==> src/rtl/pipe_ctrl_if.sv <==
// Handshake bundle between the upstream producer, pipe_ctrl and the downstream consumer.
// The slave modport is the pipeline's view; master is the producer/consumer side.
interface pipe_ctrl_if #(
  parameter int WIDTH = 64
);
  logic             in_valid;
  logic [WIDTH-1:0] in_data;
  logic             in_ready;
  logic             out_valid;
  logic [WIDTH-1:0] out_data;
  logic             out_ready;

  modport master (
    output in_valid, in_data, out_ready,
    input  in_ready, out_valid, out_data
  );

  modport slave (
    input  in_valid, in_data, out_ready,
    output in_ready, out_valid, out_data
  );
endinterface

==> src/rtl/pipe_ctrl.sv <==
// Linear pipeline controller: per-stage valid/payload registers with stall, flush,
// downstream back-pressure and saturating stall/flush performance counters.
module pipe_ctrl #(
  parameter int STAGES = 5,
  parameter int WIDTH  = 64,
  parameter int CNT_W  = 32
) (
  input  logic              clock,
  input  logic              reset,
  pipe_ctrl_if.slave        bus,
  input  logic [STAGES-1:0] stall_req,
  input  logic [STAGES-1:0] flush_req,
  output logic [STAGES-1:0] stage_valid,
  output logic [CNT_W-1:0]  stall_cnt,
  output logic [CNT_W-1:0]  flush_cnt
);

  localparam logic [CNT_W-1:0] CntOne = CNT_W'(1);

  logic [STAGES-1:0]             valid_q, valid_d;
  logic [STAGES-1:0][WIDTH-1:0]  data_q, data_d;
  logic [CNT_W-1:0]              stallCnt_q, stallCnt_d;
  logic [CNT_W-1:0]              flushCnt_q, flushCnt_d;

  logic [STAGES-1:0] flushEff;
  logic [STAGES-1:0] kill;
  logic [STAGES-1:0] effStall;
  logic [STAGES-1:0] hold;
  logic              killIn;
  logic              inReady;
  logic              outBlocked;

  // Kill flows toward younger stages, hold flows toward younger stages from any staller.
  always_comb begin : hazard
    logic killAcc;
    logic holdAcc;
    flushEff = flush_req & valid_q;
    killIn   = |flushEff;
    killAcc  = 1'b0;
    kill     = '0;
    for (int i = STAGES - 1; i >= 0; i--) begin
      kill[i] = killAcc;
      killAcc = killAcc | flushEff[i];
    end
    effStall   = stall_req & valid_q & ~kill;
    outBlocked = valid_q[STAGES-1] & ~bus.out_ready;
    holdAcc    = outBlocked;
    hold       = '0;
    for (int i = STAGES - 1; i >= 0; i--) begin
      holdAcc = holdAcc | effStall[i];
      hold[i] = holdAcc;
    end
    inReady = ~hold[0] & ~killIn;
  end

  always_comb begin : nextState
    valid_d = valid_q;
    data_d  = data_q;
    if (kill[0]) begin
      valid_d[0] = 1'b0;
    end else if (!hold[0]) begin
      valid_d[0] = bus.in_valid & inReady;
      data_d[0]  = bus.in_data;
    end
    // A stalled predecessor feeding a free stage leaves a bubble behind it.
    for (int i = 1; i < STAGES; i++) begin
      if (kill[i]) begin
        valid_d[i] = 1'b0;
      end else if (!hold[i]) begin
        valid_d[i] = valid_q[i-1] & ~effStall[i-1];
        data_d[i]  = data_q[i-1];
      end
    end

    stallCnt_d = stallCnt_q;
    if (bus.in_valid && !inReady && !(&stallCnt_q)) begin
      stallCnt_d = stallCnt_q + CntOne;
    end
    flushCnt_d = flushCnt_q;
    if (killIn && !(&flushCnt_q)) begin
      flushCnt_d = flushCnt_q + CntOne;
    end
  end

  always_ff @(posedge clock or posedge reset) begin
    if (reset) begin
      valid_q    <= '0;
      data_q     <= '0;
      stallCnt_q <= '0;
      flushCnt_q <= '0;
    end else begin
      valid_q    <= valid_d;
      data_q     <= data_d;
      stallCnt_q <= stallCnt_d;
      flushCnt_q <= flushCnt_d;
    end
  end

  assign bus.in_ready  = inReady;
  assign bus.out_valid = valid_q[STAGES-1] & ~effStall[STAGES-1];
  assign bus.out_data  = data_q[STAGES-1];
  assign stage_valid   = valid_q;
  assign stall_cnt     = stallCnt_q;
  assign flush_cnt     = flushCnt_q;

endmodule

==> src/flat_wrapper.sv <==
// flat-port wrapper written by rule: the top's interface ports become plain ports
module pipe_ctrl_flat 
#(
  parameter int STAGES = 5,
  parameter int WIDTH  = 64,
  parameter int CNT_W  = 32
)
  (clock, reset, stall_req, flush_req, stage_valid, stall_cnt, flush_cnt, bus_in_valid, bus_in_data, bus_out_ready, bus_in_ready, bus_out_valid, bus_out_data);
  pipe_ctrl_if #(.WIDTH(WIDTH)) bus_i ();
  input  logic clock;
  input  logic reset;
  input  logic [STAGES-1:0] stall_req;
  input  logic [STAGES-1:0] flush_req;
  output logic [STAGES-1:0] stage_valid;
  output logic [CNT_W-1:0] stall_cnt;
  output logic [CNT_W-1:0] flush_cnt;
  input wire logic [$bits(bus_i.in_valid)-1:0] bus_in_valid;
  input wire logic [$bits(bus_i.in_data)-1:0] bus_in_data;
  input wire logic [$bits(bus_i.out_ready)-1:0] bus_out_ready;
  output wire logic [$bits(bus_i.in_ready)-1:0] bus_in_ready;
  output wire logic [$bits(bus_i.out_valid)-1:0] bus_out_valid;
  output wire logic [$bits(bus_i.out_data)-1:0] bus_out_data;
  assign bus_i.in_valid = bus_in_valid;
  assign bus_i.in_data = bus_in_data;
  assign bus_i.out_ready = bus_out_ready;
  assign bus_in_ready = bus_i.in_ready;
  assign bus_out_valid = bus_i.out_valid;
  assign bus_out_data = bus_i.out_data;
  pipe_ctrl #(.STAGES(STAGES), .WIDTH(WIDTH), .CNT_W(CNT_W)) u_core (.clock(clock), .reset(reset), .bus(bus_i), .stall_req(stall_req), .flush_req(flush_req), .stage_valid(stage_valid), .stall_cnt(stall_cnt), .flush_cnt(flush_cnt));
endmodule
==> config.mk <==
export PLATFORM = asap7
export DESIGN_NAME = pipe_ctrl_flat
export DESIGN_NICKNAME = d
export VERILOG_FILES = /design/src/rtl/pipe_ctrl_if.sv /design/src/rtl/pipe_ctrl.sv /design/src/flat_wrapper.sv
export SDC_FILE = /design/constraint.sdc
export NUM_CORES = 1
export LEC_CHECK = 0
export ABC_AREA = 1
export BUFFER_PORTS_ARGS = -buffer_cell BUFx2_ASAP7_75t_R
export CELL_PAD_IN_SITES_DETAIL_PLACEMENT = 2
export CELL_PAD_IN_SITES_GLOBAL_PLACEMENT = 2
export CORE_ASPECT_RATIO = 2
export CORE_MARGIN = 1.5
export CORE_UTILIZATION = 31
export CORNER = BC
export CTS_BUF_LIST = BUFx4_ASAP7_75t_R
export DETAILED_ROUTE_END_ITERATION = 16
export GPL_TIMING_DRIVEN = 0
export HOLD_SLACK_MARGIN = 8.0
export PLACE_DENSITY = 0.64
export SLEW_MARGIN = 20
export SYNTH_ARGS = -nofsm -noshare
export SYNTH_HDL_FRONTEND = slang
export SYNTH_SLANG_ARGS = --single-unit
==> constraint.sdc <==
# times in ps, capacitances in fF
create_clock -name clock -period 1400 [get_ports clock]
set_input_delay 70 -clock clock [delete_from_list [all_inputs] [get_ports clock]]
set_output_delay 70 -clock clock [all_outputs]
set_load 5 [all_outputs]
After elaboration in Yosys (flattened, before gate mapping). Index checks and enable logic that the tools add are counted.

Reductions and logical operators: 13. Bitwise gates (word level): 35. $add $sub $neg: 2. Muxes and demuxes: 8. Equal/unequal tests: 4.

Operator list (number): adder 32 x 1 -> 32 bit (second input constant) (2); AND reduction 32 bit (2); bitwise AND 5 bit (3); NOT 1 bit (15); bitwise AND 1 bit (8); two-way mux 1 bit (8); inequality test 2 x 1 -> 1 bit (second input constant) (4); OR 1 bit (8); AND reduction 2 bit (4); NOT 4 -> 5 bit (1); OR reduction 5 bit (1); logical AND 1 bit (3); logical NOT 1 bit (3).

Register bits: 389. Input bits: 78. Word-level logic and storage cells: 74. Output and inout bits: 135.

Depth between registers and ports, before layout. Gate-level depths: netlist of the first run.

Word-level depth: 16. Depth in mapped cells: 12. Mapped depth without buffers: 11.

Worst setup path before layout of the first run. No wires, ideal clock.

Path kind: input to output. Start point: in flush_req[4]. End point: out bus_in_ready. Cell stages on the path: 8. Path buffers: 1. Arrival: 202.1 ps. Required time: 1330.0 ps. Slack: 1127.9 ps. Cell sequence: NAND2x2 > NAND2x2 > NOR2x2 > NAND2x2 > NOR2x2 > INVx3 > NOR3x2 > BUFx4f.

Cells in the longest elaborated chain, start to end: 9. Elaborated cells on any way between the ends: 14. Those cells by class: bitwise: 13; reduce/logical: 1.

RTL lines: from (decl) (RTL line flat_wrapper.sv:13) `input logic [STAGES-1:0] flush_req;`; bitwise AND 5 bit * (RTL line pipe_ctrl.sv:37) `flushEff = flush_req & valid_q;`; NOT 4 -> 5 bit or OR 1 bit (tied branches) (RTL line pipe_ctrl.sv:45, pipe_ctrl.sv:43); bitwise AND 5 bit, or another cell as far along (RTL line pipe_ctrl.sv:45) `effStall = stall_req & valid_q & ~kill;`; OR 1 bit, or another cell as far along (2 in series) (RTL line pipe_ctrl.sv:50) `holdAcc = holdAcc | effStall[i];`; OR 1 bit or bitwise AND 5 bit (tied branches) (RTL line pipe_ctrl.sv:50, pipe_ctrl.sv:45); OR 1 bit (RTL line pipe_ctrl.sv:50); NOT 1 bit (RTL line pipe_ctrl.sv:53) `inReady = ~hold[0] & ~killIn;`; bitwise AND 1 bit * (RTL line pipe_ctrl.sv:53); to (decl) (RTL line flat_wrapper.sv:20) `output wire logic [$bits(bus_i.in_ready)-1:0] bus_in_ready;`.

Mark *: on every way between the ends. The rest lies on a longest branch, timed or not.

Worst setup path after layout of the first run.
Start point: reg u_core.valid_q[4], in the netlist u_core.stage_valid[4]. End point: out bus_in_ready.

Cells in the longest elaborated chain, start to end: 9. Elaborated cells on any way between the ends: 17. Those cells by class: bitwise: 16; reduce/logical: 1.

RTL lines: from (decl) (RTL line pipe_ctrl.sv:20) `logic [STAGES-1:0] valid_q, valid_d;`; from (signal assigned) (RTL line pipe_ctrl.sv:92) `valid_q <= valid_d;`; bitwise AND 5 bit (on tied branches) (RTL line pipe_ctrl.sv:45, pipe_ctrl.sv:37); bitwise AND 5 bit, or another cell as far along (RTL line pipe_ctrl.sv:45); OR 1 bit, or another cell as far along (3 in series) (RTL line pipe_ctrl.sv:50); OR 1 bit or bitwise AND 5 bit (tied branches) (RTL line pipe_ctrl.sv:50, pipe_ctrl.sv:45); OR 1 bit (RTL line pipe_ctrl.sv:50); NOT 1 bit (RTL line pipe_ctrl.sv:53); bitwise AND 1 bit * (RTL line pipe_ctrl.sv:53).

Marked as above.

==> reports/qor.tcl, run 1 <==
set qor(run_status) {finished, final reports clean}
set qor(syn-cell-area_sq_um) 270
set qor(gr-total-overflow) 0
set qor(holdCritPathClass) {in2reg}
set qor(post_cts.resized_instances) 0
set qor(synth_largest_type_area_fraction_pct) 54.5
set qor(critical_path_required_ps) 1330
set qor(fin_setup_tns_ps) 0
set qor(maxSlewViolCount) 0
set qor(clk-insertion-delay-late_ps) 79
set qor(yosys.area.top_type) {DFFASRHQNx1_ASAP7_75t_R}
set qor(initial_core_utilization_pct) 31.2
set qor(finalHoldViolations) 0
set qor(pwr-share-clk_pct) 14.0
set qor(gp_congestion) 0.542
set qor(p_seq_share_pct) 35.9
set qor(sw_frac_of_total_pct) 40.3
set qor(vias) 17300
set qor(synthToLayoutAreaGrowth_pct) 23.7
set qor(setup.worst_path.start_class) {flip-flop}
set qor(cp-end-kind) {output pin}
set qor(root_buffer_selected_by_cts) {BUFx4_ASAP7_75t_R}
set qor(wp_data_arrival_ps) 330
set qor(synth_cells) 1830
set qor(mostFrequentLayoutCell) {BUFx2_ASAP7_75t_R}
set qor(power.switching_mw) 0.924
set qor(timing.final.setup_violations) 0
set qor(critical_path.max_fanout) 10
set qor(vdd_drop_max_uv) 1770
set qor(grt_util_all_layers_pct) 7.39
set qor(die_h_um) 44.8
set qor(final_nets) 2710
set qor(h-tree-depth) 3
set qor(clock.fmax_mhz) 2500
set qor(p_leak_nw) 149
set qor(final_non_filler_cell_area_sq_um) 334
set qor(timing.max_cap.violations) 0
set qor(powerDensity_nw_per_um2) 6860
set qor(detail_route.drc_violations) 0
set qor(place.port_buffers) 212
set qor(drt_iter0_markers) 224
set qor(holdWs_ps) 19.0
set qor(cts_buffer_depth) 3
set qor(cts_inserted_buffers) 66
set qor(synth_cell_types) 30
set qor(final.min_clock_period_ps) 400
set qor(number_of_top_level_design_ports) 213
set qor(pwr-share-comb_pct) 50.1
set qor(detail_route.vias_per_cell) 5.80
set qor(maximum_number_of_pins_on_one_net_before_global_route_repair) 51
set qor(core_area_sq_um) 867
set qor(place_area_sq_um) 315
set qor(timing.max_slew.rel_slack_pct) 73.9
set qor(leading_cell_types_in_the_layout_fill_and_taps_excluded) {BUFx2_ASAP7_75t_R, DFFASRHQNx1_ASAP7_75t_R, TIEHIx1_ASAP7_75t_R, NOR2x1_ASAP7_75t_R, INVx1_ASAP7_75t_R}
set qor(fin_skew_ps) 5.37
set qor(cts_tree) {done}
set qor(ys.warnings.count) 1
set qor(timing.final.crit_share_pct) 28.6
set qor(worst_pin_slew_ps) 83.6
set qor(drtPass1Iterations) 4
set qor(synth_top_cells_by_area) {DFFASRHQNx1_ASAP7_75t_R, NOR2x1_ASAP7_75t_R, AO21x1_ASAP7_75t_R}
set qor(rsz0062_at_grt) {false}
set qor(avgSynthCellArea_sq_um) 0.148
set qor(ys_seq_elements) 389
set qor(clkSlewWorstSetupHoldPaths_ps) 13
set qor(n_antenna_cell) 0
set qor(synth_sequential_area_ratio_pct) 54.5
set qor(hpwlAfterDp_um) 4820
set qor(cts_sinks) 389
set qor(die_w_um) 23.9
set qor(post_detailed_routing_wire_length_um) 6440
set qor(grt_first_pass_wirelength_um) 10000
set qor(critical_setup_path_class) {reg2out}
set qor(number_of_global_route_vias_before_repair) 18200
set qor(intPower_mw) 1.37
set qor(fp-row-count) 154
set qor(final_layout_size_suffix_gt1_share_pct) 28.5
set qor(routed_wire_length_per_instance_um) 2.16
set qor(fp.dieArea_sq_um) 1070
set qor(totalPowerFinal_mw) 2.29
set qor(antenna_left) 0
[cells in the mapped netlist, drive strengths merged]
master	number
AND4	5
OA21	72
DFFASRHQN	389
NAND2	127
XNOR2	1
OAI21	74
BUF	147
OR5	3
XOR2	53
OR4	6
NOR3	13
AOI21	5
AO32	3
NOR2	326
AND2	17
TIEHI	1
AND3	15
AO21	259
INV	293
OR3	1
AO22	1
NAND3	19
[registers in the layout (all words and copies together), names as in the netlist]
register and cells:
u_core.bus.out_data 64, u_core.stall_cnt 32, u_core.stage_valid 5, u_core.flush_cnt 32, u_core.data_q 256
[kinds of logic after synthesis]
logic type / share of synthesized area (%)
XOR/XNOR: 3.20
AO/OA/AOI/OAI: 14.7
buffers and inverters: 9.14
AND/OR/NAND/NOR: 18.4
other: 0.0162
flip-flops: 54.5
[area by class of cell]
type	count	area (sq um)
multi-input combinational	1000	98.1
tap	308	8.98
sequential	389	147
clock buffer	99	10.1
clock inverter	7	0.408
buffer	147	11.8
inverter	293	13.0
timing repair buffer	346	27.5
tie	389	17.0
fill	5266	532
[worst paths after layout]
check | start | endpoint | slack, ps | depth (start not counted)
max | u_core.stage_valid[4] | bus_in_ready | 1000 | 10
min | bus_in_data[62] | u_core.data_q[62] | 19 | 3
max reg2reg | u_core.flush_cnt[0] | u_core.flush_cnt[18] | 1125 | 8
min reg2reg | u_core.stall_cnt[31] | u_core.stall_cnt[31] | 43 | 1
max in group asynchronous | reset | u_core.data_q[161] | 1193 | 8
min in group asynchronous | reset | u_core.flush_cnt[26] | 25 | 4
[critical path: stages (launching register included)]
cell and delay (ps):
DFFASRHQNx1_ASAP7_75t_R 53, INVx3_ASAP7_75t_R 14, NAND2x2_ASAP7_75t_R 13, NAND2x2_ASAP7_75t_R 17
NOR2x2_ASAP7_75t_R 16, NAND2x2_ASAP7_75t_R 21, NOR2x2_ASAP7_75t_R 18, INVx3_ASAP7_75t_R 17
NOR3x2_ASAP7_75t_R 21, BUFx4f_ASAP7_75t_R 28, BUFx2_ASAP7_75t_R 24
[repair_timing]
item / in CTS / in global routing
setup buffers: 0 / 0
hold endpoints to repair: 90 / 32
hold buffers: 93 / 32
setup endpoints to repair: 0 / 0
[through the flow]
step                utilization (%)  cells  setup WS [ps]
global route                   38.6   2978            975
detailed placement             36.3   2747           1064
CTS                            38.3   2946            987
finish                         38.6   2978           1000
global placement               36.0   2738            286
floorplan                         -   2218            584
[power by group through the flow]
stage / clock [mW] / combinational [mW] / sequential, mW
global placement: 0 / 1.14 / 0.854
global route: 0.344 / 1.22 / 0.835
floorplan: 0 / 0.975 / 0.835
CTS: 0.329 / 1.17 / 0.826
detailed placement: 0 / 1.16 / 0.835
finish: 0.320 / 1.15 / 0.824
[per-layer routing]
metal	routed length [um]	up-vias	part of all wire [%]	GRT usage, %
M1	-	6799	-	-
M2	2320	9755	36	14.8
M3	3480	565	54	16.5
M4	489	147	7.6	2.78
M5	156	0	2.4	1.66
M6	0	0	0	0
M7	0	-	0	0
Note: power is estimated with default switching activity, not from simulation.
==> run 2: changes to the inputs <==
Clock period 1400 ps to 400 ps, I/O delays scaled along.
==> run 2 against run 1 <==
First-iteration DRC count is 7.1% higher. Cell count is 10% higher. Critical endpoint unchanged. Critical path depth is 1 higher. Power grew to 3.7 times the previous value. Clock-buffer cell count is 3 lower. Sequential share of layout area is 2.6 points lower. Clock power grew to 3.5 times the previous value.
==> reports/qor.tcl, run 2 (synthesized netlist as in run 1, its figures left out) <==
set qor(r2r_cells) 15 ;# +7
set qor(gp_congestion) 0.536 ;# -1.2%
set qor(cts_sinks) 389 ;# unchanged
set qor(clkSlewWorstSetupHoldPaths_ps) 15 ;# about the same
set qor(initial_core_utilization_pct) 31.2 ;# unchanged
set qor(grt_most_used_layer) {M3}
set qor(final.fill_count) 5528 ;# +5.0%
set qor(leading_cell_types_in_the_layout_fill_and_taps_excluded) {BUFx2_ASAP7_75t_R, DFFASRHQNx1_ASAP7_75t_R, TIEHIx1_ASAP7_75t_R, NOR2x1_ASAP7_75t_R, INVx1_ASAP7_75t_R}
set qor(fp-row-count) 154 ;# unchanged
set qor(grt_use_m4_pct) 2.97 ;# +0.19 points
set qor(timing.max_slew.rel_slack_pct) 35.6 ;# -38 points
set qor(top_register) {u_core.data_q}
set qor(place_area_sq_um) 313 ;# -0.39%
set qor(setup.worst_path.start_class) {flip-flop}
set qor(cp-end-kind) {output pin}
set qor(reg2reg_setup_slack_ps) 89 ;# -1036 ps
set qor(fin_skew_ps) 4.74 ;# -0.636 ps
set qor(mostFrequentLayoutCell) {BUFx2_ASAP7_75t_R}
set qor(detail_route.drc_violations) 0 ;# unchanged
set qor(post_detailed_routing_wire_length_um) 7040 ;# +9.3%
set qor(fp.dieArea_sq_um) 1070 ;# unchanged
set qor(worst_r2r_startpoint) {u_core.stage_valid[4]}
set qor(use_m3_pct) 18.6 ;# +2.0 points
set qor(cts_tree) {done}
set qor(worst_pin_slew_ps) 206 ;# +122 ps
set qor(maxSlewViolCount) 0 ;# unchanged
set qor(holdWs_ps) 17.8 ;# -1.26 ps
set qor(critical_path.max_fanout) 10 ;# unchanged
set qor(gr_m2_demand_resource_pct) 16.0 ;# +1.2 points
set qor(holdCritPathClass) {in2reg}
set qor(core_area_sq_um) 867 ;# unchanged
set qor(antenna_left) 0 ;# unchanged
set qor(largest_register_ffs) 256 ;# unchanged
set qor(clk-insertion-delay-late_ps) 79 ;# about the same
set qor(number_of_global_route_vias_before_repair) 20100 ;# +10%
set qor(wp_data_arrival_ps) 336 ;# +6 ps
set qor(finalHoldViolations) 0 ;# unchanged
set qor(routed_wire_length_per_instance_um) 2.14 ;# -0.99%
set qor(hp-start) {bus_out_ready}
set qor(synthToLayoutAreaGrowth_pct) 31.5
set qor(worstHoldPathCells) 6 ;# +3
set qor(cts_inserted_buffers) 68 ;# +3.0%
set qor(final_nets) 3015 ;# +11%
set qor(regToRegEndpoint) {u_core.data_q[24]}
set qor(clock.fmax_mhz) 2810
set qor(timing.final.setup_violations) 0 ;# unchanged
set qor(run_status) {finished, final reports clean}
set qor(n_antenna_cell) 0 ;# unchanged
set qor(vdd_drop_max_uv) 5810 ;# +230%
set qor(critical_path_required_ps) 380 ;# -950 ps
set qor(root_buffer_selected_by_cts) {BUFx4_ASAP7_75t_R}
set qor(die_w_um) 23.9 ;# unchanged
set qor(critical_setup_path_class) {reg2out}
set qor(vias) 18900 ;# +9.6%
set qor(p_leak_nw) 161 ;# +8.6%
set qor(rsz0062_at_grt) {false}
set qor(timing.max_cap.violations) 0 ;# unchanged
set qor(final.min_clock_period_ps) 356
set qor(powerDensity_nw_per_um2) 23600 ;# +240%
set qor(die_h_um) 44.8 ;# unchanged
set qor(gr-total-overflow) 0 ;# unchanged
set qor(m4_wirelength_um) 525 ;# +7.4%
set qor(final_non_filler_cell_area_sq_um) 356 ;# +6.4%
set qor(cts_setup_buffers) 0 ;# unchanged
set qor(place.port_buffers) 212 ;# unchanged
set qor(hpwlAfterDp_um) 4750 ;# -1.6%
set qor(finish.utilization_pct) 41.0 ;# +2.5 points
set qor(maximum_number_of_pins_on_one_net_before_global_route_repair) 84 ;# +65%
set qor(min_delay_worst_endpoint) {u_core.bus.out_data[36]}
set qor(final_layout_size_suffix_gt1_share_pct) 35.9 ;# +7.4 points
set qor(grt_first_pass_wirelength_um) 11000 ;# +10%
set qor(cts_buffer_depth) 3 ;# unchanged
set qor(post_cts.resized_instances) 0 ;# unchanged
set qor(drtPass1Iterations) 4 ;# unchanged
set qor(timing.final.crit_share_pct) 89.1
set qor(h-tree-depth) 3 ;# unchanged
set qor(grt_util_all_layers_pct) 8.11 ;# +0.72 points
set qor(detail_route.vias_per_cell) 5.76 ;# -0.68%
set qor(register_area_sq_um) 147 ;# unchanged
set qor(detail_route.wirelength.m2_um) 2490 ;# +7.6%
set qor(drt_iter0_markers) 240 ;# +7.1%
set qor(number_of_top_level_design_ports) 213 ;# unchanged
set qor(multi_input_logic_area_sq_um) 98.1 ;# unchanged
set qor(m3_length_um) 3860 ;# +11%
run 2: metal layers:
layer  share of wire [%]  vias to the layer above
M1                     -                     7412
M2                    35                    10700
M3                    55                      635
M4                   7.5                      144
M5                   2.3                        0
M6                     0                        0
M7                     0                        -
run 2: timing repair:
item                                    4_1_cts  5_1_grt
endpoints found under the setup margin        0        0
endpoints found under the hold margin       285        0
hold buffers                                432        0
run 2: worst max-delay path, stage by stage, from the launching register on:
cell and delay, ps:
DFFASRHQNx1_ASAP7_75t_R 55, INVx3_ASAP7_75t_R 15, NAND2x2_ASAP7_75t_R 13, NAND2x2_ASAP7_75t_R 11, BUFx2_ASAP7_75t_R 20, NOR2x2_ASAP7_75t_R 15
NAND2x2_ASAP7_75t_R 21, NOR2x2_ASAP7_75t_R 9, BUFx2_ASAP7_75t_R 20, NOR3x2_ASAP7_75t_R 20, BUFx4f_ASAP7_75t_R 27, BUFx2_ASAP7_75t_R 24
run 2: per-stage QoR:
stage                     TNS [ps]  setup WS, ps  total power [mW]  cells
after floorplan                  0          10.1              6.30   2218
after global placement      -48049          -166              6.93   2738
after detailed placement         0           126              6.97   2743
after CTS                        0          40.3              8.46   3286
after global routing             0          24.9              8.77   3286
final                            0          43.7              8.39   3286
run 2: how the worst max path moves through the flow:
stage | cells after the start | start | endpoint
after floorplan | 1 | reset | u_core.bus.out_data[0]
after global placement | 2 | reset | u_core.data_q[162]
after detailed placement | 8 | u_core.flush_cnt[0] | u_core.flush_cnt[18]
after CTS | 11 | u_core.stage_valid[4] | bus_in_ready
after global routing | 11 | u_core.stage_valid[4] | bus_in_ready
final | 11 | u_core.stage_valid[4] | bus_in_ready
run 2: cell type report:
cell class | count | share of cell area (%)
flip-flops and latches | 389 | 41.5
clock buffers | 96 | 2.76
inverters | 293 | 3.67
well taps | 308 | 2.53
plain buffers | 147 | 3.30
tie cells | 389 | 4.78
multi-input cells | 1000 | 27.6
repair buffers | 649 | 13.7
clock inverters | 15 | 0.246
run 2: power by group:
group / leakage (nW) / internal (mW) / switching, mW / total (mW)
clock: 7.80 / 0.577 / 0.553 / 1.13
combinational: 108 / 1.99 / 2.38 / 4.37
sequential: 45.2 / 2.46 / 0.424 / 2.88
total: 161 / 5.03 / 3.36 / 8.39
==> run 3: changes to the inputs <==
Settings changed: CELL_PAD_IN_SITES_DETAIL_PLACEMENT 2 to not set, CELL_PAD_IN_SITES_GLOBAL_PLACEMENT 2 to not set, PLACE_DENSITY 0.64 to 0.48.
==> run 3 against run 2 <==
Power is 0.82% lower. Cell count fell by 0.18%. Critical path depth unchanged. Worst setup slack better by 2.9 ps. Via count down 2.6%. Cell area about the same. Clock skew is 1.5 ps higher. Die area stayed put. Critical endpoint unchanged. Largest cell class unchanged. Highest routed layer unchanged.
==> reports/qor.tcl, run 3 (synthesized netlist as in run 1, its figures left out) <==
set qor(powerDensity_nw_per_um2) 23400 ;# -0.72%
set qor(timing.max_cap.violations) 0 ;# unchanged
set qor(post_cts_hold_buffer_count) 426 ;# -1.4%
set qor(m4_wirelength_um) 510 ;# -2.9%
set qor(synthToLayoutAreaGrowth_pct) 31.4 ;# about the same
set qor(final_layout_size_suffix_gt1_share_pct) 35.8 ;# -0.13 points
set qor(largest_register_ffs) 256 ;# unchanged
set qor(drt_iter0_markers) 227 ;# -5.4%
set qor(clk-insertion-delay-late_ps) 80 ;# about the same
set qor(fin_skew_ps) 6.24 ;# +1.51 ps
set qor(timing.final.setup_violations) 0 ;# unchanged
set qor(initial_core_utilization_pct) 31.2 ;# unchanged
set qor(cts_buffer_depth) 3 ;# unchanged
set qor(fp-row-count) 154 ;# unchanged
set qor(maximum_number_of_pins_on_one_net_before_global_route_repair) 85 ;# +1.2%
set qor(reg2reg_setup_slack_ps) 95 ;# +6 ps
set qor(critical_path_required_ps) 380 ;# about the same
set qor(antenna_left) 0 ;# unchanged
set qor(post_detailed_routing_wire_length_um) 6060 ;# -14%
set qor(wp_data_arrival_ps) 333 ;# -3 ps
set qor(worst_pin_slew_ps) 200 ;# -5.46 ps
set qor(die_h_um) 44.8 ;# unchanged
set qor(n_antenna_cell) 0 ;# unchanged
set qor(hpwlAfterDp_um) 4400 ;# -7.4%
set qor(finalHoldViolations) 0 ;# unchanged
set qor(die_w_um) 23.9 ;# unchanged
set qor(setup.worst_path.start_class) {flip-flop}
set qor(cp-end-kind) {output pin}
set qor(grt_first_pass_wirelength_um) 9560 ;# -13%
set qor(route.top_layer_used) {M5}
set qor(top_register) {u_core.data_q}
set qor(h-tree-depth) 3 ;# unchanged
set qor(clkSlewWorstSetupHoldPaths_ps) 14 ;# about the same
set qor(cts_sinks) 389 ;# unchanged
set qor(core_area_sq_um) 867 ;# unchanged
set qor(finalWorstSetupSlack_ps) 46.5 ;# +2.86 ps
set qor(fin_setup_tns_ps) 0 ;# unchanged
set qor(fp.dieArea_sq_um) 1070 ;# unchanged
set qor(run_status) {finished, final reports clean}
set qor(maxSlewViolCount) 0 ;# unchanged
set qor(holdCritPathClass) {in2reg}
set qor(rsz0062_at_grt) {false}
set qor(cts_setup_buffers) 0 ;# unchanged
set qor(worstSetupStartpoint) {u_core.stage_valid[4]}
set qor(timing.final.crit_share_pct) 88.4 ;# -0.72 points
set qor(detailedPlace.worstSlack_ps) 128 ;# +2.02 ps
set qor(detail_route.drc_violations) 0 ;# unchanged
set qor(mostFrequentLayoutCell) {BUFx2_ASAP7_75t_R}
set qor(worst_setup_path_endpoint) {bus_in_ready}
set qor(worst_r2r_startpoint) {u_core.stage_valid[4]}
set qor(drtPass1Iterations) 4 ;# unchanged
set qor(grt_util_all_layers_pct) 6.98 ;# -1.1 points
set qor(crit_slowest_cell) {DFFASRHQNx1_ASAP7_75t_R}
set qor(root_buffer_selected_by_cts) {BUFx4_ASAP7_75t_R}
set qor(place.port_buffers) 212 ;# unchanged
set qor(critical-path-max-stage-delay_ps) 52 ;# -2 ps
set qor(leading_cell_types_in_the_layout_fill_and_taps_excluded) {BUFx2_ASAP7_75t_R, DFFASRHQNx1_ASAP7_75t_R, TIEHIx1_ASAP7_75t_R, NOR2x1_ASAP7_75t_R, INVx1_ASAP7_75t_R}
set qor(r2r_cells) 15 ;# unchanged
set qor(critical_setup_path_class) {reg2out}
set qor(final_nets) 3008 ;# -0.23%
set qor(post_cts.resized_instances) 0 ;# unchanged
set qor(cp_cell_sequence) {INVx3, NAND2x2, NAND2x2, BUFx2, NOR2x2, NAND2x2, NOR2x2, INVx3, NOR3x2, BUFx4f, BUFx2}
set qor(regToRegEndpoint) {u_core.data_q[32]}
set qor(m3_length_um) 3190 ;# -17%
set qor(number_of_global_route_vias_before_repair) 18300 ;# -8.7%
set qor(critical_path.most_common_cell) {NAND2x2_ASAP7_75t_R}
set qor(cts_tree) {done}
set qor(timing.max_slew.rel_slack_pct) 37.3 ;# +1.7 points
set qor(number_of_top_level_design_ports) 213 ;# unchanged
set qor(final.min_clock_period_ps) 353 ;# -2.86 ps
set qor(p_leak_nw) 161 ;# about the same
set qor(critical_path.max_fanout) 10 ;# unchanged
set qor(detail_route.vias_per_cell) 5.62 ;# -2.5%
set qor(gr-total-overflow) 0 ;# unchanged
set qor(clock.fmax_mhz) 2830 ;# +0.81%
set qor(vias) 18400 ;# -2.6%
set qor(detail_route.wirelength.m2_um) 2200 ;# -12%
set qor(routed_wire_length_per_instance_um) 1.85 ;# -14%
set qor(cts_inserted_buffers) 67 ;# -1.5%
set qor(gp_congestion) 0.534 ;# -0.26%
set qor(vdd_drop_max_uv) 5100 ;# -12%
==> run 3: critical path, delay by kind of cell, from the launching register on <==
kind / cells / cell delay [ps]
buf+inv: 5 / 100
simple gates: 6 / 93
flops: 1 / 52
==> run 3: how the worst min path moves through the flow <==
stage	startpoint	end	slack [ps]	cells after the start
finish	bus_out_ready	u_core.bus.out_data[40]	17	6
global route	bus_in_data[5]	u_core.data_q[5]	9	7
floorplan	bus_in_valid	u_core.stage_valid[0]	23	1
CTS	bus_out_ready	u_core.bus.out_data[39]	8	6
global placement	bus_in_data[26]	u_core.data_q[26]	37	2
detailed placement	reset	u_core.flush_cnt[4]	25	2
==> run 3: routing by layer <==
metal	vias to the layer above	global-route usage, %
M7	-	0
M6	0	0
M5	0	1.69
M4	143	2.69
M3	669	15.3
M2	10200	14.3
M1	7399	-
==> run 3: report_power, final <==
part	total (mW)	switching [mW]	internal [mW]
Sequential	2.87	0.413	2.46
Clock	1.12	0.537	0.587
Combinational	4.32	2.33	1.99
==> run 3: layout make-up <==
| type | instances | area (sq um) |
|---|---|---|
| Clock inverter | 13 | 0.773 |
| Sequential cell | 389 | 147 |
| Buffer | 147 | 11.8 |
| Multi-Input combinational cell | 1000 | 98.1 |
| Clock buffer | 98 | 10.0 |
| Inverter | 293 | 13.0 |
| Fill cell | 4522 | 511 |
| Tap cell | 308 | 8.98 |
| Timing Repair Buffer | 643 | 48.1 |
| Tie cell | 389 | 17.0 |
==> run 3: stage by stage <==
step	hold WS, ps	instance area (sq um)	utilization, %	total power, mW	instances
floorplan	23.4	287	-	6.30	2218
global placement	36.6	312	36.0	6.91	2738
detailed placement	25.3	313	36.2	6.93	2743
CTS	8.11	355	41.0	8.40	3280
global route	8.56	355	41.0	8.69	3280
finish	17.0	355	41.0	8.32	3280
